**src/rtl/reset_sequencer.sv**
```systemverilog
// Staged reset sequencer: filters PLL lock, then releases NUM_STAGES active-high resets in order.
// Optional watchdog on time spent in HOLD is enabled by defining RESET_SEQ_WDOG_EN.
module reset_sequencer #(
  parameter int NUM_STAGES  = 4,
  parameter int STAGE_DELAY = 16,
  parameter int LOCK_FILTER = 8,
  parameter int SOFT_HOLD   = 32,
  parameter int WDOG_CYCLES = 1024
) (
  input  logic                  clk_i,
  input  logic                  rst_i,
  input  logic                  pll_locked_i,
  input  logic                  soft_rst_i,
  output logic [NUM_STAGES-1:0] rst_stage_o,
  output logic                  done_o,
  output logic                  timeout_o
);

  localparam int LW = $clog2(LOCK_FILTER + 1);
  localparam int HW = $clog2(SOFT_HOLD + 1);
  localparam int DW = $clog2(STAGE_DELAY + 1);
  localparam int IW = $clog2(NUM_STAGES + 1);

  localparam logic [LW-1:0] LOCK_MAX  = LW'(LOCK_FILTER);
  localparam logic [HW-1:0] HOLD_MAX  = HW'(SOFT_HOLD);
  localparam logic [DW-1:0] DLY_LAST  = DW'(STAGE_DELAY - 1);
  localparam logic [IW-1:0] IDX_LAST  = IW'(NUM_STAGES);

  typedef enum logic [1:0] {HOLD, RELEASE, RUN} state_e;

  state_e                  state_q, state_d;
  logic                    lock_meta, lock_s;
  logic [LW-1:0]           lock_cnt_q, lock_cnt_d;
  logic [HW-1:0]           hold_cnt_q, hold_cnt_d;
  logic [DW-1:0]           dly_cnt_q, dly_cnt_d;
  logic [IW-1:0]           stage_idx_q, stage_idx_d;
  logic [NUM_STAGES-1:0]   stage_q, stage_d;
  logic                    done_q, done_d;

  always_ff @(posedge clk_i or posedge rst_i) begin
    if (rst_i) begin
      lock_meta <= 1'b0;
      lock_s    <= 1'b0;
    end else begin
      // NOTE: non-blocking assignments make both flops sample together, forming a real 2-stage shift.
      lock_meta <= pll_locked_i;
      lock_s    <= lock_meta;
    end
  end

  always_ff @(posedge clk_i or posedge rst_i) begin
    if (rst_i) begin
      state_q     <= HOLD;
      lock_cnt_q  <= '0;
      hold_cnt_q  <= '0;
      dly_cnt_q   <= '0;
      stage_idx_q <= '0;
      stage_q     <= '1;
      done_q      <= 1'b0;
    end else begin
      state_q     <= state_d;
      lock_cnt_q  <= lock_cnt_d;
      hold_cnt_q  <= hold_cnt_d;
      dly_cnt_q   <= dly_cnt_d;
      stage_idx_q <= stage_idx_d;
      stage_q     <= stage_d;
      done_q      <= done_d;
    end
  end

  always_comb begin
    // NOTE: every signal gets a default first so no path through this block can infer a latch.
    state_d     = state_q;
    lock_cnt_d  = lock_cnt_q;
    hold_cnt_d  = hold_cnt_q;
    dly_cnt_d   = dly_cnt_q;
    stage_idx_d = stage_idx_q;
    stage_d     = stage_q;
    done_d      = done_q;

    unique case (state_q)
      HOLD: begin
        stage_d     = '1;
        done_d      = 1'b0;
        dly_cnt_d   = '0;
        stage_idx_d = '0;
        if (!lock_s)                  lock_cnt_d = '0;
        else if (lock_cnt_q != LOCK_MAX) lock_cnt_d = lock_cnt_q + 1'b1;
        if (soft_rst_i)               hold_cnt_d = HOLD_MAX;
        else if (hold_cnt_q != '0)    hold_cnt_d = hold_cnt_q - 1'b1;
        if (!soft_rst_i && lock_cnt_d == LOCK_MAX && hold_cnt_q == '0)
          state_d = RELEASE;
      end
      RELEASE: begin
        if (stage_idx_q == IDX_LAST) begin
          state_d = RUN;
          done_d  = 1'b1;
        end else if (dly_cnt_q == DLY_LAST) begin
          // Shifting in zeros from the bottom releases bit 0 first and never re-asserts a bit.
          dly_cnt_d   = '0;
          stage_d     = stage_q << 1;
          stage_idx_d = stage_idx_q + 1'b1;
        end else begin
          dly_cnt_d = dly_cnt_q + 1'b1;
        end
      end
      RUN: begin
        stage_d = '0;
        done_d  = 1'b1;
      end
      default: state_d = HOLD;
    endcase

    // Restart re-asserts every stage in one cycle; soft request wins over lock loss.
    if (state_q != HOLD && (soft_rst_i || !lock_s)) begin
      state_d     = HOLD;
      stage_d     = '1;
      done_d      = 1'b0;
      lock_cnt_d  = '0;
      dly_cnt_d   = '0;
      stage_idx_d = '0;
      hold_cnt_d  = soft_rst_i ? HOLD_MAX : '0;
    end
  end

  assign rst_stage_o = stage_q;
  assign done_o      = done_q;

`ifdef RESET_SEQ_WDOG_EN
  localparam int WW = $clog2(WDOG_CYCLES + 1);
  localparam logic [WW-1:0] WDOG_MAX = WW'(WDOG_CYCLES);

  logic [WW-1:0] wdog_cnt_q, wdog_cnt_d;
  logic          timeout_q;

  always_comb begin
    wdog_cnt_d = '0;
    if (state_q == HOLD)
      wdog_cnt_d = (wdog_cnt_q == WDOG_MAX) ? wdog_cnt_q : wdog_cnt_q + 1'b1;
  end

  always_ff @(posedge clk_i or posedge rst_i) begin
    if (rst_i) begin
      wdog_cnt_q <= '0;
      timeout_q  <= 1'b0;
    end else begin
      wdog_cnt_q <= wdog_cnt_d;
      if (wdog_cnt_d == WDOG_MAX) timeout_q <= 1'b1;
    end
  end

  assign timeout_o = timeout_q;
`else
  assign timeout_o = 1'b0;
`endif

endmodule

```
**config.mk**
```make
export PLATFORM = asap7
export DESIGN_NAME = reset_sequencer
export DESIGN_NICKNAME = d
export VERILOG_FILES = /design/src/rtl/reset_sequencer.sv
export SDC_FILE = /design/constraint.sdc
export NUM_CORES = 1
export LEC_CHECK = 0
export ABC_AREA = 0
export BUFFER_PORTS_ARGS = -buffer_cell BUFx2_ASAP7_75t_R
export CAP_MARGIN = 15
export CORE_ASPECT_RATIO = 0.7
export CORE_MARGIN = 1
export CORE_UTILIZATION = 38
export CORNER = BC
export CTS_CLUSTER_DIAMETER = 25
export DETAILED_ROUTE_END_ITERATION = 10
export PLACE_DENSITY = 0.61
export SYNTH_ARGS = -nofsm -noshare
export SYNTH_HDL_FRONTEND = slang
export SYNTH_SLANG_ARGS = --single-unit
```
**constraint.sdc**
```tcl
# times in ps, capacitances in fF
create_clock -name clk_i -period 270 [get_ports clk_i]
set_clock_uncertainty 20 [all_clocks]
set_input_delay 13.5 -clock clk_i [delete_from_list [all_inputs] [get_ports clk_i]]
set_output_delay 13.5 -clock clk_i [all_outputs]
set_load 2 [all_outputs]
```
* Word level (Yosys, flattened, before mapping)
Cells that the tools add are included.
** Storage, ports and cells
- Flip-flop bits (word level) :: 27
- Logic and storage cells :: 73
- Input bits :: 4
** Operators by class
- Add/subtract/negate cells :: 4
- Eq/ne operators :: 11
- Mux-type cells :: 29
- Reduce and logical (&&, ||, !) cells :: 20
** Operator list (number)
- $mux W4 :: 8
- $mux W6 :: 5
- $mux W5 :: 3
- $ne A3 B3 Y1 const B :: 4
- $pmux W4 S3 :: 1
- $pmux W5 S2 :: 1
- $mux W3 :: 3
- $reduce_and A3 Y1 :: 3
- $logic_not A6 Y1 :: 1
- $mux W2 :: 3
- $pmux W2 S3 :: 1
- $pmux W3 S2 :: 1
- $reduce_and A2 Y1 :: 3
- $reduce_bool A3 Y1 :: 2
- $reduce_bool A6 Y1 :: 1
- $sub A6 B1 Y6 const B :: 1
- $add A5 B1 Y5 const B :: 1
- $eq A5 B4 Y1 const B :: 1
- $add A4 B1 Y4 const B :: 1
- $eq A4 B4 Y1 const B :: 1
- $ne A4 B4 Y1 const B :: 1
- $reduce_bool A2 Y1 :: 2
- $reduce_bool A4 Y1 :: 1
- $add A3 B1 Y3 const B :: 1
- 10 further kinds :: 14

* Longest topological paths before layout
- Depth in word-level cells :: 10
- Mapped depth :: 7
- Gate-level depth less buffers :: 5

* Worst setup path after synthesis
No wires, ideal clock.
- Path kind :: register to register
- From :: reg lock_s
- To :: reg stage_idx_q[1]
- Required time :: 235.2 ps
- Cell stages (with the launch flop) :: 6
- Setup time :: 14.8 ps
- Clock period less this slack :: 203.6 ps
- Path buffers :: 0
- Arrival time :: 168.7 ps
- Setup slack :: 66.4 ps
- Path through :: DFFASRHQNx1 -> NOR2x2 -> AND3x2 -> AO221x2 -> AND3x1 -> AO221x2
** Between the ends
- Word-level cells in the longest chain between the ends :: 5
- Elaborated cells on any way between the ends :: 8
- Those cells by class :: eq/ne (2); mux (1); reduce/logical (5)
** RTL lines
- from (decl) :: line 32 : logic lock_meta, lock_s;
- from (signal assigned) :: line 47 : lock_s <= lock_meta;
- $logic_not A1 Y1 (*) :: line 115 : if (state_q != HOLD && (soft_rst_i || !lock_s)) begin
- $logic_or A1 B1 Y1 (*) :: line 115
- $logic_and A1 B1 Y1 (*) :: line 115
- $ne A3 B3 Y1 (no source line) or $reduce_bool A3 Y1 (tied branches)
- $reduce_and A3 Y1 (no source line)
- to (signal assigned) :: line 65 : stage_idx_q <= stage_idx_d;
- to (decl) :: line 36 : logic [IW-1:0] stage_idx_q, stage_idx_d;
Every way passes the cells marked *; elsewhere a longest branch is shown, timed or not.
A chain may end at the register's enable or synchronous reset.

* Worst setup path in the final report
- From :: reg lock_s
- To :: reg stage_idx_q[2]
The elaborated chain is that of the path after synthesis.

==> results.cfg <==
[drt]
drt_pass1_iterations = 4
routed.top_layer = M5
wl_m4_um = 25
drtAntennaViolNets = 0
route.detailed.drc = 0
vias_per_cell = 6.37
wire_per_inst_um = 1.51
drtIter0Drc = 25
routed-wl-m3_um = 178
route.vias.total = 1617
wl_m2_um = 169
wl_um = 383

[cts]
clkLatencyLatePin_ps = 38
cts_max_path_buffers = 2
cts_tree = done
postCtsSetupBuffers = 0
cts-root-buf = BUFx2
numCtsBuffers = 3
clkTransAtPathRegs_ps = 34
cts_resized = 0
htreeDepth = 1
clkSinkCount = 27

[status]
outcome = finished clean

[yosys]
syn_area_per_cell_sq_um = 0.141
synthTopCellsByCount = DFFASRHQNx1, INVx1, AO21x1
synthTopCellsByArea = DFFASRHQNx1, AO21x1, AOI21x1
synthCells = 161
yosysTopAreaCell = DFFASRHQNx1
yosysUniqueCellTypes = 31
yosysWarnings = 1
yosysMostFrequentCell = DFFASRHQNx1
synthesis.area_sq_um = 22.7
synth_ff_type = DFFASRHQNx1
ys_seq_area_share_pct = 45.0
synth-seq-cells = 27
yosysTopAreaCellShare_pct = 45.0
async_flop_share_pct = 100

[floorplan]
die_w_um = 11.2
io_pins = 10
core_sq_um = 57.0
num_rows = 23
start_util_pct = 39.9
die_area_sq_um = 95.3
dieHeight_um = 8.47

[final_layout]
final_nets = 213
nFillCells = 294
area_delta_synth_final_pct = 17.6
seq_area_sq_um = 10.2
diodes = 0
drive_above_1_share_pct = 26.9
multiInputGateArea_sq_um = 10.8

[setup_path]
rr_worst_depth = 5
rr_endpoint = stage_idx_q[2]$_DFFE_PP0P_
crit_type = reg -> reg
start_kind = register
critPathCaptureType = register
crit-reg2reg-launch = lock_s$_DFF_PP0_
arrival_ps = 241
path_max_fanout = 15
reg2reg_slack_ps = 35
critPathRequiredTime_ps = 275

[power_and_ir_drop]
power_density_mw_per_mm2 = 11600
ir_worst_vdd_uv = 4250
leakagePower_nw = 13.2

[timing]
hold_ws_ps = 8.56
max_freq_mhz = 4250
tightestPinTransition_ps = 57.8
final_max_slew_viol_count = 0
hold_violations = 0
period_needed_ps = 235
maxSlewHeadroom_pct = 82.0
setup_ws_ps = 34.5
setup_viol = 0
rsz0062_at_grt = false
fin_crit_sh_pct = 87.2
fin_tns_setup_ps = 0

[placed_design]
post-dp-hpwl_um = 285
io_buffer_count = 8
place_worst_setup_slack_ps = 42.8
gp_congestion = 0.525

[global_route]
grt_usage_pct = 5.26
grt_pass1_vias = 1445
grt_pass1_wl_um = 638
grt_max_degree = 16
grt-ovfl-total = 0

[flow_run]
maxCapViolations = 0

[hold_path]
hp-class = in -> async
## layout by cell type (no fill, tap or decap), types with 2 or more instances in the layout
master,netlist,layout
NAND2x1,4,4
AO32x1,6,6
AND2x2,8,8
OA211x2,3,3
BUFx2,2,25
TIEHIx1,1,27
OAI21x1,4,4
DFFASRHQNx1,27,27
AOI21x1,9,9
NOR2x1,7,7
OA21x2,2,2
INVx1,23,23
AO221x2,3,3
OR2x2,4,4
OR3x1,6,6
AOI211x1,2,2
AND3x1,10,10
AND4x1,4,4
AO21x2,3,3
AO21x1,19,19
NOR2x2,2,2
## kinds of logic after synthesis
logic type             after synthesis  synth area share [%]
AO/OA/AOI/OAI                       52                  25.1
XOR/XNOR                             2                  1.41
buffers and inverters               29                  7.12
flip-flops                          27                  45.0
other                                2                 0.385
AND/OR/NAND/NOR                     49                  21.0
## how the worst max path moves through the flow
stage / from / endpoint / slack [ps] / cells past startpoint
2_1_floorplan: lock_s$_DFF_PP0_ / stage_idx_q[1]$_DFFE_PP0P_ / 66 / 5
3_3_place_gp: lock_s$_DFF_PP0_ / stage_idx_q[2]$_DFFE_PP0P_ / 47 / 5
3_5_place_dp: lock_s$_DFF_PP0_ / stage_idx_q[2]$_DFFE_PP0P_ / 43 / 5
4_1_cts: lock_s$_DFF_PP0_ / stage_idx_q[2]$_DFFE_PP0P_ / 36 / 5
5_1_grt: lock_s$_DFF_PP0_ / stage_idx_q[2]$_DFFE_PP0P_ / 29 / 5
6_report: lock_s$_DFF_PP0_ / stage_idx_q[2]$_DFFE_PP0P_ / 35 / 5
## registers in the layout (all words and copies together) (netlist names)
| register | count |
|---|---|
| state_q | 2 |
| dly_cnt_q | 5 |
| hold_cnt_q | 6 |
| done_o | 1 |
| lock_cnt_q | 4 |
| rst_stage_o | 4 |
| stage_idx_q | 3 |
| lock_meta | 1 |
| lock_s | 1 |
## report_power, final
part / switching [mW] / total [mW] / leakage, nW / internal [mW]
Sequential: 0.0205 / 0.144 / 2.95 / 0.123
Clock: 0.0456 / 0.0861 / 0.359 / 0.0405
Combinational: 0.0389 / 0.0793 / 9.88 / 0.0404
## repair_timing
action	CTS	global route
endpoints found under the hold margin	27	0
hold buffers	14	0
setup endpoints to repair	0	0
## critical path, cell delays in order (launching register included)
cell and delay, ps:
DFFASRHQNx1 64, NOR2x2 22, AND3x2 38, AO221x2 33, AND3x1 21, AO221x2 21
## metrics by stage
stage / total power [mW] / std cells / utilization (%) / cell area [sq um]
after floorplan: 0.217 / 187 / - / 23.9
after global placement: 0.219 / 236 / 44.3 / 25.3
after detailed placement: 0.221 / 236 / 44.3 / 25.3
after CTS: 0.311 / 254 / 46.9 / 26.8
after global routing: 0.320 / 254 / 46.9 / 26.8
final: 0.309 / 254 / 46.9 / 26.8
## routing by layer
metal	GRT usage, %	vias up
M2	12.5	909
M5	1.30	0
M7	0	-
M4	1.80	9
M1	-	624
M6	0	0
M3	10.1	75
## layout make-up
cell class,count,area share [%]
tap,46,5.01
inverter,23,3.76
sequential,27,38.3
tie,28,4.58
timing repair buffer,23,6.32
multi-input combinational,103,40.4
clock buffer,4,1.69
(Power assumes the default switching activity.)
